File: src/rtl/uart_tx_dev_if.sv
// Bridge-side device bus for the UART transmitter: write strobe, byte address,
// write data and the combinational read-back path.
interface uart_tx_dev_if;
  logic        we;
  logic [3:0]  addr;
  logic [31:0] wd;
  logic [31:0] rd;

  modport master (output we, output addr, output wd, input rd);
  modport slave  (input we, input addr, input wd, output rd);
endinterface

File: src/rtl/uart_tx_dev.sv
// Memory-mapped 8N1 UART transmitter: byte FIFO, programmable bit divisor,
// status/control registers and a drain interrupt.
module uart_tx_dev #(
  parameter int unsigned FIFO_DEPTH  = 4,
  parameter logic [15:0] DEFAULT_DIV = 16'd217
) (
  input  logic         clk,
  input  logic         sys_rstn,
  uart_tx_dev_if.slave bus,
  output logic         uart_txd,
  output logic         irq
);

  localparam int unsigned PTR_W = (FIFO_DEPTH > 1) ? $clog2(FIFO_DEPTH) : 1;
  localparam int unsigned CNT_W = PTR_W + 1;

  typedef enum logic [1:0] {IDLE, START, DATA, STOP} state_e;

  state_e             state_q, state_d;
  logic [15:0]        tmr_q, tmr_d;
  logic [15:0]        divl_q, divl_d;
  logic [2:0]         bit_q, bit_d;
  logic [7:0]         shift_q, shift_d;
  logic               txd_q, txd_d;
  logic               irq_q, irq_d;

  logic [15:0]        div_q;
  logic               tx_en_q, irq_en_q, ovf_q;
  logic [7:0]         mem_q [FIFO_DEPTH];
  logic [PTR_W-1:0]   wptr_q, rptr_q;
  logic [CNT_W-1:0]   count_q, count_d;

  logic               wr_data, wr_div, wr_ctrl;
  logic               empty, full, push, pop, launch, tick;
  logic [2:0]         cnt_sat;
  logic               unused_bits;

  assign wr_data = bus.we && (bus.addr[3:2] == 2'd0);
  assign wr_div  = bus.we && (bus.addr[3:2] == 2'd2);
  assign wr_ctrl = bus.we && (bus.addr[3:2] == 2'd3);

  assign empty = (count_q == CNT_W'(0));
  assign full  = (count_q == CNT_W'(FIFO_DEPTH));
  assign push  = wr_data && !full;
  assign tick  = (tmr_q == (divl_q - 16'd1));

  assign unused_bits = ^{bus.wd[31:16], bus.addr[1:0]};

  // Frame sequencer; txd_d is the line level for the state being entered.
  always_comb begin
    state_d = state_q;
    tmr_d   = tmr_q;
    divl_d  = divl_q;
    bit_d   = bit_q;
    shift_d = shift_q;
    txd_d   = txd_q;
    launch  = 1'b0;
    pop     = 1'b0;
    case (state_q)
      IDLE: begin
        txd_d = 1'b1;
        if (tx_en_q && !empty) launch = 1'b1;
      end
      START: begin
        if (tick) begin
          state_d = DATA;
          tmr_d   = 16'd0;
          bit_d   = 3'd0;
          txd_d   = shift_q[0];
        end else begin
          tmr_d = tmr_q + 16'd1;
        end
      end
      DATA: begin
        if (tick) begin
          tmr_d = 16'd0;
          if (bit_q == 3'd7) begin
            state_d = STOP;
            txd_d   = 1'b1;
          end else begin
            shift_d = shift_q >> 1;
            bit_d   = bit_q + 3'd1;
            txd_d   = shift_q[1];
          end
        end else begin
          tmr_d = tmr_q + 16'd1;
        end
      end
      STOP: begin
        if (tick) begin
          tmr_d = 16'd0;
          if (tx_en_q && !empty) begin
            launch = 1'b1;
          end else begin
            state_d = IDLE;
            txd_d   = 1'b1;
          end
        end else begin
          tmr_d = tmr_q + 16'd1;
        end
      end
      default: begin
        state_d = IDLE;
        txd_d   = 1'b1;
      end
    endcase
    // Start of a frame: pop the head and freeze the divisor for its duration.
    if (launch) begin
      pop     = 1'b1;
      state_d = START;
      shift_d = mem_q[rptr_q];
      divl_d  = (div_q == 16'd0) ? 16'd1 : div_q;
      tmr_d   = 16'd0;
      txd_d   = 1'b0;
    end
  end

  always_comb begin
    count_d = count_q;
    case ({push, pop})
      2'b10:   count_d = count_q + CNT_W'(1);
      2'b01:   count_d = count_q - CNT_W'(1);
      default: count_d = count_q;
    endcase
  end

  assign irq_d = irq_en_q && empty && (state_q == IDLE);

  always_ff @(posedge clk) begin
    if (!sys_rstn) begin
      state_q  <= IDLE;
      tmr_q    <= 16'd0;
      divl_q   <= 16'd1;
      bit_q    <= 3'd0;
      shift_q  <= 8'd0;
      txd_q    <= 1'b1;
      irq_q    <= 1'b0;
      div_q    <= DEFAULT_DIV;
      tx_en_q  <= 1'b1;
      irq_en_q <= 1'b0;
      ovf_q    <= 1'b0;
      wptr_q   <= '0;
      rptr_q   <= '0;
      count_q  <= '0;
    end else begin
      state_q <= state_d;
      tmr_q   <= tmr_d;
      divl_q  <= divl_d;
      bit_q   <= bit_d;
      shift_q <= shift_d;
      txd_q   <= txd_d;
      irq_q   <= irq_d;
      count_q <= count_d;
      if (push) wptr_q <= wptr_q + PTR_W'(1);
      if (pop)  rptr_q <= rptr_q + PTR_W'(1);
      if (wr_div) div_q <= bus.wd[15:0];
      if (wr_ctrl) begin
        tx_en_q  <= bus.wd[0];
        irq_en_q <= bus.wd[1];
      end
      // A dropped push wins over a same-cycle clear.
      if (wr_data && full)             ovf_q <= 1'b1;
      else if (wr_ctrl && bus.wd[2])   ovf_q <= 1'b0;
    end
  end

  always_ff @(posedge clk) begin
    if (push) mem_q[wptr_q] <= bus.wd[7:0];
  end

  always_comb begin
    cnt_sat = 3'd0;
    if (32'(count_q) > 32'd7) cnt_sat = 3'd7;
    else                      cnt_sat = 3'(count_q);
  end

  always_comb begin
    bus.rd = 32'd0;
    case (bus.addr[3:2])
      2'd1:    bus.rd = {25'd0, ovf_q, cnt_sat, empty, full, (state_q != IDLE)};
      2'd2:    bus.rd = {16'd0, div_q};
      2'd3:    bus.rd = {30'd0, irq_en_q, tx_en_q};
      default: bus.rd = 32'd0;
    endcase
  end

  assign uart_txd = txd_q;
  assign irq      = irq_q;

endmodule

File: src/flat_wrapper.sv
// flat-port wrapper written by rule: the top's interface ports become plain ports
module uart_tx_dev_flat 
#(
  parameter int unsigned FIFO_DEPTH  = 4,
  parameter logic [15:0] DEFAULT_DIV = 16'd217
)
  (clk, sys_rstn, uart_txd, irq, bus_we, bus_addr, bus_wd, bus_rd);
  uart_tx_dev_if bus_i ();
  input  logic clk;
  input  logic sys_rstn;
  output logic uart_txd;
  output logic irq;
  input wire logic [$bits(bus_i.we)-1:0] bus_we;
  input wire logic [$bits(bus_i.addr)-1:0] bus_addr;
  input wire logic [$bits(bus_i.wd)-1:0] bus_wd;
  output wire logic [$bits(bus_i.rd)-1:0] bus_rd;
  assign bus_i.we = bus_we;
  assign bus_i.addr = bus_addr;
  assign bus_i.wd = bus_wd;
  assign bus_rd = bus_i.rd;
  uart_tx_dev #(.FIFO_DEPTH(FIFO_DEPTH), .DEFAULT_DIV(DEFAULT_DIV)) u_core (.clk(clk), .sys_rstn(sys_rstn), .bus(bus_i), .uart_txd(uart_txd), .irq(irq));
endmodule
File: config.mk
export PLATFORM = asap7
export DESIGN_NAME = uart_tx_dev_flat
export DESIGN_NICKNAME = d
export VERILOG_FILES = /design/src/rtl/uart_tx_dev_if.sv /design/src/rtl/uart_tx_dev.sv /design/src/flat_wrapper.sv
export SDC_FILE = /design/constraint.sdc
export NUM_CORES = 1
export LEC_CHECK = 0
export BUFFER_PORTS_ARGS = -buffer_cell BUFx3_ASAP7_75t_R
export CELL_PAD_IN_SITES_DETAIL_PLACEMENT = 1
export CELL_PAD_IN_SITES_GLOBAL_PLACEMENT = 1
export CORE_MARGIN = 1
export CORE_UTILIZATION = 35
export CORNER = WC
export CTS_BUF_LIST = BUFx8_ASAP7_75t_R
export CTS_CLUSTER_SIZE = 30
export DETAILED_ROUTE_END_ITERATION = 8
export PLACE_DENSITY = 0.69
export SYNTH_ARGS = -nofsm -noshare
export SYNTH_HDL_FRONTEND = slang
export SYNTH_SLANG_ARGS = --single-unit
File: constraint.sdc
# times in ps, capacitances in fF
create_clock -name clk -period 700 [get_ports clk]
set_input_delay 0 -clock clk [delete_from_list [all_inputs] [get_ports clk]]
set_output_delay 0 -clock clk [all_outputs]
set_load 10 [all_outputs]
==> reports/results.ini, run 1 <==
[synth]
synth_ff_type=DFFHQNx1
avgSynthCellArea_sq_um=0.124
synth_top_area_share=0.367
synth_cells=684
yosysTopAreaCell=DFFHQNx1
synthDistinctLibCells=38
ys_seq_elements=107
ys_warn_count=1
mappedNetlistArea_sq_um=85.0
async_flop_share=0
yosys-top-cells-count=DFFHQNx1 (107), NAND2x1 (105), BUFx2 (76)
seq_area_frac_synth=0.367
synth.most_common_cell=DFFHQNx1
synth_area_leaders=DFFHQNx1 (37%), NAND2x1 (11%), BUFx2 (6.5%), OA211x2 (6.4%), OA21x2 (5.4%)

[finish]
fillers=1423
multi_input_area_sq_um=45.0
layout.area.seq_sq_um=31.2
drive_above_1_share=0.361
area_growth_pct=9.89
final_nets=756
diodes=0

[critical_path]
rrSetupSlack_ps=40
reg2reg_from=u_core.divl_q[3]$_SDFFE_PN0P_
crit_top_cell=OA211x2
worstPathRequired_ps=775
cp_cell_sequence=AND5x2 -> BUFx2 -> AND3x1 -> OA211x2 -> OA31x2 -> AND5x1 -> OAI21x1 -> BUFx6f -> OR3x1 -> OA211x2
arrival_ps=735
path_depth=10
critPathMaxStageDelay_ps=105
critPathLaunch=u_core.divl_q[3]$_SDFFE_PN0P_
worstRegToRegCells=10
worstPathBufferInverterCount=2
path_class=flip-flop to flip-flop
crit_fanout=34
critPathSlowestCell=DFFHQNx1
cp-start-kind=flip-flop
cp_top_family=simple AND/OR/NAND/NOR gates
end_kind=flip-flop
cp-endpoint=u_core.shift_q[4]$_SDFFE_PN0P_
rr_endpoint=u_core.shift_q[4]$_SDFFE_PN0P_

[clock_tree]
cts_tree=built
clk_latency_ps=84
htree_levels=3
cts_resized=0
cts_buffers=9
root_buffer=BUFx8
clk_pin_slew_ps=32
cts.sinks=107
clockBufferDepth=2

[place]
io_buffers=38
hpwl_mm=1.26
gp_congestion=0.531

[timing]
slew_headroom=0.294
min_period_ps=660
hold_violations=0
finClkSkew_ps=7.74
rsz0062_at_grt=no
setup_violations=0
worst_pin_slew_ps=226
max_freq_mhz=1510
slew_viol_final=0
period_share=0.943
setup_tns_ps=0

[grt]
grt_max_degree=52
grt_pass1_vias=5661
grt_pass1_wl_mm=2.72
grt.total_usage=0.0686
overflow=0

[power_and_ir_drop]
total_power_mw=0.528
leakage_nw=1110
ir_worst_vdd_v=0.00170
power_density_mw_per_mm2=5650

[die]
dieArea_sq_um=309
start_util=0.355
rows=57
ioPinCount=73
core_area_sq_um=239
fp.dieW_um=17.6
die_h_um=17.6

[drt]
wl_m3_um=838
m2Wirelength_um=748
wl_mm=1.71
drt-pass1-iter-count=3
viasPerCell=6.87
first_iter_violations=175
wire_per_inst_um=2.05
drc=0
m4RoutedLength_um=84
ant_nets=0
vias=5740

[worst_hold_path]
hold_start=sys_rstn
hp-class=input port to flip-flop

[flow_run]
cap_violations=0

[outcome]
status=finished, final reports clean

## per-layer routing
metal / share of wire / GRT usage
M4: 0.049 / 0.0181
M3: 0.49 / 0.140
M5: 0.024 / 0.0171
M7: 0 / 0
M6: 0 / 0
M2: 0.44 / 0.158
## where the power goes
part / internal [mW] / switching, mW
sequential: 0.189 / 0.0270
clock: 0.0405 / 0.0566
combinational: 0.110 / 0.104
total: 0.339 / 0.188
## worst min-delay path by stage
stage | endpoint | slack, ps | cells past startpoint
detailed placement | u_core.mem_q[3][7]$_DFFE_PP_ | 49 | 2
CTS | u_core.shift_q[5]$_SDFFE_PN0P_ | 2 | 2
floorplan | u_core.mem_q[0][0]$_DFFE_PP_ | 17 | 1
global route | u_core.div_q[3]$_SDFFE_PN1P_ | 5 | 4
global placement | u_core.mem_q[2][7]$_DFFE_PP_ | 48 | 2
finish | u_core.shift_q[5]$_SDFFE_PN0P_ | 5 | 2
## cells in the final DEF, fill, tap and decap left out, types with 3 or more instances in the layout
cell type	instances
AND2x2	19
AND3x1	38
AND4x1	12
AND5x1	9
AO21x1	21
AO32x1	5
AOI21x1	4
AOI221x1	3
BUFx2	49
BUFx3	38
BUFx8	9
CKINVDCx5p33	3
DFFHQNx1	106
INVx1	64
NAND2x1	105
NOR2x1	13
NOR3x1	4
OA211x2	47
OA21x2	45
OAI21x1	10
OAI22x1	4
OR2x2	13
OR3x1	30
OR4x1	6
TIELOx1	16
XNOR2x2	18
XOR2x2	9
## stage by stage
stage / util / setup slack (ps) / std cells / hold WS [ps] / area (sq um)
floorplan: - / 60.3 / 699 / 17.1 / 85.7
global placement: 0.365 / 58.1 / 783 / 48.3 / 87.4
detailed placement: 0.365 / 45.7 / 783 / 48.9 / 87.4
CTS: 0.390 / 38.0 / 836 / 2.14 / 93.4
global route: 0.390 / 18.5 / 836 / 5.39 / 93.4
finish: 0.390 / 39.7 / 836 / 5.33 / 93.4
## cells by family (layout without fill, tap and decap cells)
kind of cell	count (synthesis)	count (layout)	share of synthesized area
compound gates	147	147	0.196
buf+inv	145	168	0.104
flops	107	107	0.367
simple gates	256	256	0.280
xor+xnor	28	28	0.0530
other cells	1	16	0.000514
## area by class of cell
type	instances	share of cell area
clock buffer	9	0.0169
clock inverter	7	0.0193
inverter	64	0.0300
multi-input combinational	431	0.481
sequential	107	0.334
tap	114	0.0356
tie	16	0.00749
timing repair buffer	88	0.0754
## registers in the layout (all words and copies together), names as in the netlist, named ones only
name / cells
u_core.mem_q: 32
u_core.div_q: 16
u_core.divl_q: 16
u_core.tmr_q: 16
u_core.shift_q: 8
u_core.bit_q: 3
u_core.cnt_sat: 3
u_core.rptr_q: 2
u_core.state_q: 2
u_core.wptr_q: 2
u_core.irq: 1
u_core.irq_en_q: 1
u_core.ovf_q: 1
u_core.tx_en_q: 1
u_core.uart_txd: 1
## timing repair
| item | CTS | global route |
|---|---|---|
| hold endpoints to repair | 51 | 0 |
| hold buffers | 37 | 0 |
| setup buffers | 0 | 0 |
Power figures use the tool's default switching activity.
==> inputs of run 2 (changes only) <==
Settings changed: SETUP_SLACK_MARGIN from default to 40.0.
==> run 2 against run 1 <==
Against the previous run: register-to-register slack better by 20 ps; worst setup slack gained 20 ps; non-clock buffer count rose by 3; hold slack gained 0.88 ps; clock skew grew 0.22 ps; largest cell class unchanged; highest routed layer unchanged.
==> reports/results.ini, run 2 (same netlist as run 1, synthesis figures left out) <==
[power_and_ir_drop]
ir_worst_vdd_v=0.00170  ; about the same
switching_share=0.355  ; about the same
power.share.sequential=0.406  ; was 0.409
internal_power_mw=0.340  ; was 0.339 mW
p_sw_mw=0.188  ; about the same
total_power_mw=0.530  ; was 0.528 mW
power_density_mw_per_mm2=5650  ; about the same
pwr-share-clk=0.183  ; was 0.184
combPwrFrac=0.410  ; was 0.407
leakage_nw=1120  ; was 1110 nW

[drt]
viasPerCell=6.85  ; was 6.87
first_iter_violations=186  ; was 175
vias=5746  ; was 5740
drt-pass1-iter-count=4  ; was 3
wire_per_inst_um=2.04  ; was 2.05 um
drc=0  ; unchanged
m4RoutedLength_um=86  ; was 84 um
m2Wirelength_um=746  ; was 748 um
wl_m3_um=840  ; was 838 um
wl_mm=1.72  ; was 1.71 mm
ant_nets=0  ; unchanged

[critical_path]
worstPathBufferInverterCount=0  ; was 2
rrSetupSlack_ps=59  ; was 40 ps
cp_cell_sequence=AND3x4 -> AND4x1 -> XNOR2x2 -> AO221x1 -> OR5x1 -> OA211x2 -> AND2x2  ; was AND5x2 -> BUFx2 -> AND3x1 -> OA211x2 -> OA31x2 -> AND5x1 -> OAI21x1 -> BUFx6f -> OR3x1 -> OA211x2
arrival_ps=721  ; was 735 ps
worstPathRequired_ps=780  ; was 775 ps
reg2reg_from=u_core.divl_q[5]$_SDFFE_PN0P_  ; was u_core.divl_q[3]$_SDFFE_PN0P_
cp_top_family=simple AND/OR/NAND/NOR gates  ; unchanged
crit_fanout=15  ; was 34
critPathSlowestCell=DFFHQNx1  ; unchanged
path_class=flip-flop to flip-flop  ; unchanged
cp-start-kind=flip-flop  ; unchanged
critPathMaxStageDelay_ps=126  ; was 105 ps
rr_endpoint=u_core.tmr_q[15]$_SDFFE_PP0P_  ; was u_core.shift_q[4]$_SDFFE_PN0P_
worstRegToRegCells=7  ; was 10
end_kind=flip-flop  ; unchanged

[worst_hold_path]
hold_end=u_core.shift_q[5]$_SDFFE_PN0P_  ; unchanged
min_path_cells=2  ; unchanged
hold_start=sys_rstn  ; unchanged
hp-class=input port to flip-flop  ; unchanged

[timing]
setup_violations=0  ; unchanged
finClkSkew_ps=7.96  ; was 7.74 ps
max_freq_mhz=1560  ; was 1510 MHz
hold_violations=0  ; unchanged
slew_viol_final=0  ; unchanged
min_period_ps=641  ; was 660 ps
slew_headroom=0.289  ; was 0.294
setup_tns_ps=0  ; unchanged
worst_pin_slew_ps=227  ; was 226 ps
rsz0062_at_grt=no  ; unchanged
period_share=0.915  ; was 0.943

[grt]
grt.total_usage=0.0686  ; about the same
grt_use_m4=0.0181  ; unchanged
use_m3=0.140  ; unchanged
grt_pass1_vias=5669  ; was 5661
grt.m2_usage=0.158  ; about the same
grt_pass1_wl_mm=2.73  ; was 2.72 mm
top_usage_layer=M2  ; unchanged
grt_max_degree=52  ; unchanged
overflow=0  ; unchanged

[place]
io_buffers=38  ; unchanged
hpwl_mm=1.26  ; unchanged
gp_congestion=0.531  ; unchanged
placed_area_sq_um=87.4  ; unchanged

[die]
rows=57  ; unchanged
dieArea_sq_um=309  ; unchanged
fp.dieW_um=17.6  ; unchanged
ioPinCount=73  ; unchanged
core_area_sq_um=239  ; unchanged
die_h_um=17.6  ; unchanged
start_util=0.355  ; unchanged

[finish]
drive_above_1_share=0.366  ; was 0.361
area_growth_pct=10.2  ; was 9.89%
mostFrequentLayoutCell=DFFHQNx1  ; unchanged
largest_register_ffs=32  ; unchanged
design_area_sq_um=93.7  ; was 93.4 sq um
final_cell_mix=DFFHQNx1 (106), NAND2x1 (105), INVx1 (64), BUFx2 (51), OA211x2 (47)  ; was DFFHQNx1 (106), NAND2x1 (105), INVx1 (64), BUFx2 (49), OA211x2 (47)
diodes=0  ; unchanged
top_register=u_core.mem_q  ; unchanged
final_nets=759  ; was 756

[clock_tree]
clk_pin_slew_ps=33  ; was 32 ps
root_buffer=BUFx8  ; unchanged
cts.sinks=107  ; unchanged
cts_buffers=9  ; unchanged
clockBufferDepth=2  ; unchanged
htree_levels=3  ; unchanged
cts_tree=built  ; unchanged
clk_latency_ps=84  ; about the same

[outcome]
status=finished, final reports clean  ; unchanged

[flow_run]
cap_violations=0  ; unchanged

## run 2: cell types whose count changed in the layout (fill, tap and decap cells not counted)
cell and change:
NOR2x1 -1, BUFx3 +1, NOR2x2 +1, BUFx2 +2
## run 2: layout make-up
class	count	area, sq um
Sequential cell	107	31.2
Clock inverter	7	1.81
Timing Repair Buffer	91	7.28
Inverter	64	2.80
Clock buffer	9	1.57
Multi-Input combinational cell	431	45.0
Tie cell	16	0.700
Fill cell	1428	146
Tap cell	114	3.32
## run 2: power by group through the flow
stage               Combinational (mW)  Clock, mW  Sequential [mW]
floorplan                        0.203          0            0.215
global placement                 0.208          0            0.221
detailed placement               0.212          0            0.222
CTS                              0.217     0.0984            0.216
global route                     0.228      0.103            0.217
finish                           0.217     0.0971            0.215
## run 2: layer usage
layer,vias up,part of all wire
M5,0,0.024
M3,181,0.49
M1,2333,-
M7,-,0
M4,39,0.050
M6,0,0
M2,3193,0.43
## run 2: stage by stage
stage                util  instances  setup WS (ps)  hold slack, ps
floorplan               -        699           60.3            17.1
global placement    0.365        783           58.1            48.3
detailed placement  0.365        783           45.7            48.9
CTS                 0.391        837           40.1            2.14
global route        0.392        839           45.0            5.39
finish              0.392        839           59.5            6.21
## run 2: how the worst max path moves through the flow
stage	startpoint	slack (ps)	end	cells past startpoint
floorplan	u_core.state_q[1]$_SDFFE_PP0P_	60	u_core.tmr_q[15]$_SDFFE_PP0P_	8
global placement	u_core.divl_q[3]$_SDFFE_PN0P_	58	u_core.rptr_q[0]$_SDFFE_PN0P_	9
detailed placement	u_core.divl_q[3]$_SDFFE_PN0P_	46	u_core.rptr_q[0]$_SDFFE_PN0P_	9
CTS	u_core.divl_q[4]$_SDFFE_PN0P_	40	u_core.shift_q[4]$_SDFFE_PN0P_	10
global route	u_core.divl_q[5]$_SDFFE_PN0P_	45	u_core.shift_q[4]$_SDFFE_PN0P_	9
finish	u_core.divl_q[5]$_SDFFE_PN0P_	59	u_core.tmr_q[15]$_SDFFE_PP0P_	7
## run 2: what timing repair did
| action | CTS | global route |
|---|---|---|
| endpoints found under the setup margin | 2 | 12 |
| hold buffers | 37 | 0 |
| hold endpoints to repair | 51 | 0 |
| pin swaps | 0 | 0 |
| setup buffers | 1 | 2 |
| resized for setup | 0 | 2 |
==> inputs of run 3 (changes only) <==
Settings changed: PLACE_DENSITY 0.69 to 0.7.
Clock period 700 ps to 660 ps, I/O delays scaled along.
==> run 3 against run 2 <==
Against the previous run: critical path depth rose by 1; count of clock-buffer cells in the layout grew 1; via count grew 2.5%; largest cell class unchanged; largest power group unchanged; register-to-register slack got worse by 7 ps; cell area is 0.76% higher; highest routed layer unchanged; flip-flop and latch count did not move; worst setup slack got worse by 7.5 ps; sequential share of layout area decreased by 0.25 points.
==> reports/results.ini, run 3 (same netlist as run 1, synthesis figures left out) <==
[outcome]
status=finished, final reports clean  ; unchanged

[clock_tree]
clk_latency_ps=82  ; was 84 ps
root_buffer=BUFx8  ; unchanged
clk_pin_slew_ps=31  ; was 33 ps
clockBufferDepth=2  ; unchanged
cts.sinks=107  ; unchanged
htree_levels=3  ; unchanged
cts_buffers=9  ; unchanged
cts_tree=built  ; unchanged

[drt]
viasPerCell=6.88  ; was 6.85
drt-pass1-iter-count=4  ; unchanged
first_iter_violations=92  ; was 186
wl_mm=1.76  ; was 1.72 mm
ant_nets=0  ; unchanged
drc=0  ; unchanged
m2Wirelength_um=749  ; was 746 um
wl_m3_um=885  ; was 840 um
vias=5890  ; was 5746
m4RoutedLength_um=90  ; was 86 um
wire_per_inst_um=2.06  ; was 2.04 um

[timing]
slew_viol_final=0  ; unchanged
max_freq_mhz=1640  ; was 1560 MHz
min_period_ps=608  ; was 641 ps
whs_ps=3.95  ; was 6.21 ps
rsz0062_at_grt=yes  ; was no
period_share=0.921  ; was 0.915
finalWorstSetupSlack_ps=52.0  ; was 59.5 ps
slew_headroom=0.263  ; was 0.289
setup_violations=0  ; unchanged
hold_violations=0  ; unchanged
setup_tns_ps=0  ; unchanged
finClkSkew_ps=6.05  ; was 7.96 ps
worst_pin_slew_ps=236  ; was 227 ps

[finish]
largest_register_ffs=32  ; unchanged
mostFrequentLayoutCell=DFFHQNx1  ; unchanged
top_register=u_core.mem_q  ; unchanged
diodes=0  ; unchanged
area_growth_pct=11.1  ; was 10.2%
final_nets=776  ; was 759
fillers=1438  ; was 1428
final_cell_mix=DFFHQNx1 (106), NAND2x1 (105), INVx1 (64), BUFx2 (57), BUFx3 (48)  ; was DFFHQNx1 (106), NAND2x1 (105), INVx1 (64), BUFx2 (51), OA211x2 (47)
fin_util=0.395  ; was 0.392
drive_above_1_share=0.380  ; was 0.366

[worst_hold_path]
hp-class=input port to flip-flop  ; unchanged

[die]
die_h_um=17.6  ; unchanged
ioPinCount=73  ; unchanged
rows=57  ; unchanged
fp.dieW_um=17.6  ; unchanged
start_util=0.355  ; unchanged
dieArea_sq_um=309  ; unchanged
core_area_sq_um=239  ; unchanged

[grt]
grt_max_degree=52  ; unchanged
grt.total_usage=0.0698  ; was 0.0686
grt_pass1_vias=5786  ; was 5669
overflow=0  ; unchanged
grt_pass1_wl_mm=2.79  ; was 2.73 mm

[place]
gp_congestion=0.526  ; was 0.531
io_buffers=38  ; unchanged
dpl_worst_slack_ps=25.1  ; was 45.7 ps
hpwl_mm=1.28  ; was 1.26 mm

[flow_run]
cap_violations=0  ; unchanged

[power_and_ir_drop]
leakage_nw=1150  ; was 1120 nW
ir_worst_vdd_v=0.00159  ; was 0.00170 V
power_density_mw_per_mm2=6030  ; was 5650 mW/mm^2
total_power_mw=0.569  ; was 0.530 mW

[critical_path]
crit_fanout=9  ; was 15
path_class=flip-flop to flip-flop  ; unchanged
arrival_ps=670  ; was 721 ps
cp-start-kind=flip-flop  ; unchanged
end_kind=flip-flop  ; unchanged
worstPathRequired_ps=722  ; was 780 ps

[run 3: cell types whose count changed in the layout (fill, tap and decap cells not counted), sizes merged]
cell	before	now
OA21	45	46
BUF	100	117
CKINVDC	5	1
INV	66	69
[run 3: report_power, final]
group	total, mW	switching [mW]	internal, mW
combinational	0.242	0.117	0.124
clock	0.101	0.0558	0.0447
sequential	0.227	0.0261	0.200
[run 3: worst max-delay path: stages (launching register included)]
cell,delay [ps]
DFFHQNx1,88
AND2x4,47
OR5x1,80
OR3x1,69
OR4x1,81
OR4x1,75
OR4x1,67
XOR2x2,52
AND2x2,28
[run 3: what timing repair did]
item	CTS	global route
pin swaps	3	4
setup endpoints to repair	23	8
gates resized for setup	2	8
hold buffers	38	0
setup buffers	4	9
cloned	1	0
endpoints found under the hold margin	51	0
[run 3: final timing paths]
path,startpoint,endpoint,slack (ps),depth (start not counted)
min reg2reg,u_core.shift_q[0]$_SDFFE_PN0P_,u_core.shift_q[0]$_SDFFE_PN0P_,97,2
min,sys_rstn,u_core.wptr_q[1]$_SDFFE_PN0P_,4,2
max reg2reg,u_core.state_q[0]$_SDFFE_PN0P_,u_core.tmr_q[15]$_SDFFE_PP0P_,52,8
max,u_core.state_q[0]$_SDFFE_PN0P_,u_core.tmr_q[15]$_SDFFE_PP0P_,52,8
[run 3: layout make-up]
cell class              count  area, sq um  area share
repair buffers            107         8.62      0.0912
flip-flops and latches    107         31.2       0.331
tie cells                  16        0.700     0.00741
multi-input cells         432         45.3       0.479
inverters                  64         2.80      0.0296
clock buffers              10         1.75      0.0185
clock inverters             6        0.787     0.00834
well taps                 114         3.32      0.0352
[run 3: through the flow]
stage,instances,cell area [sq um]
2_1_floorplan,699,85.8
3_3_place_gp,788,87.7
3_5_place_dp,788,87.7
4_1_cts,847,93.5
5_1_grt,856,94.4
6_report,856,94.4
[run 3: metal layers]
layer,vias up,part of all wire,track usage
M1,2370,-,-
M2,3273,0.43,0.159
M3,207,0.50,0.147
M4,40,0.051,0.0169
M5,0,0.021,0.0153
M6,0,0,0
M7,-,0,0
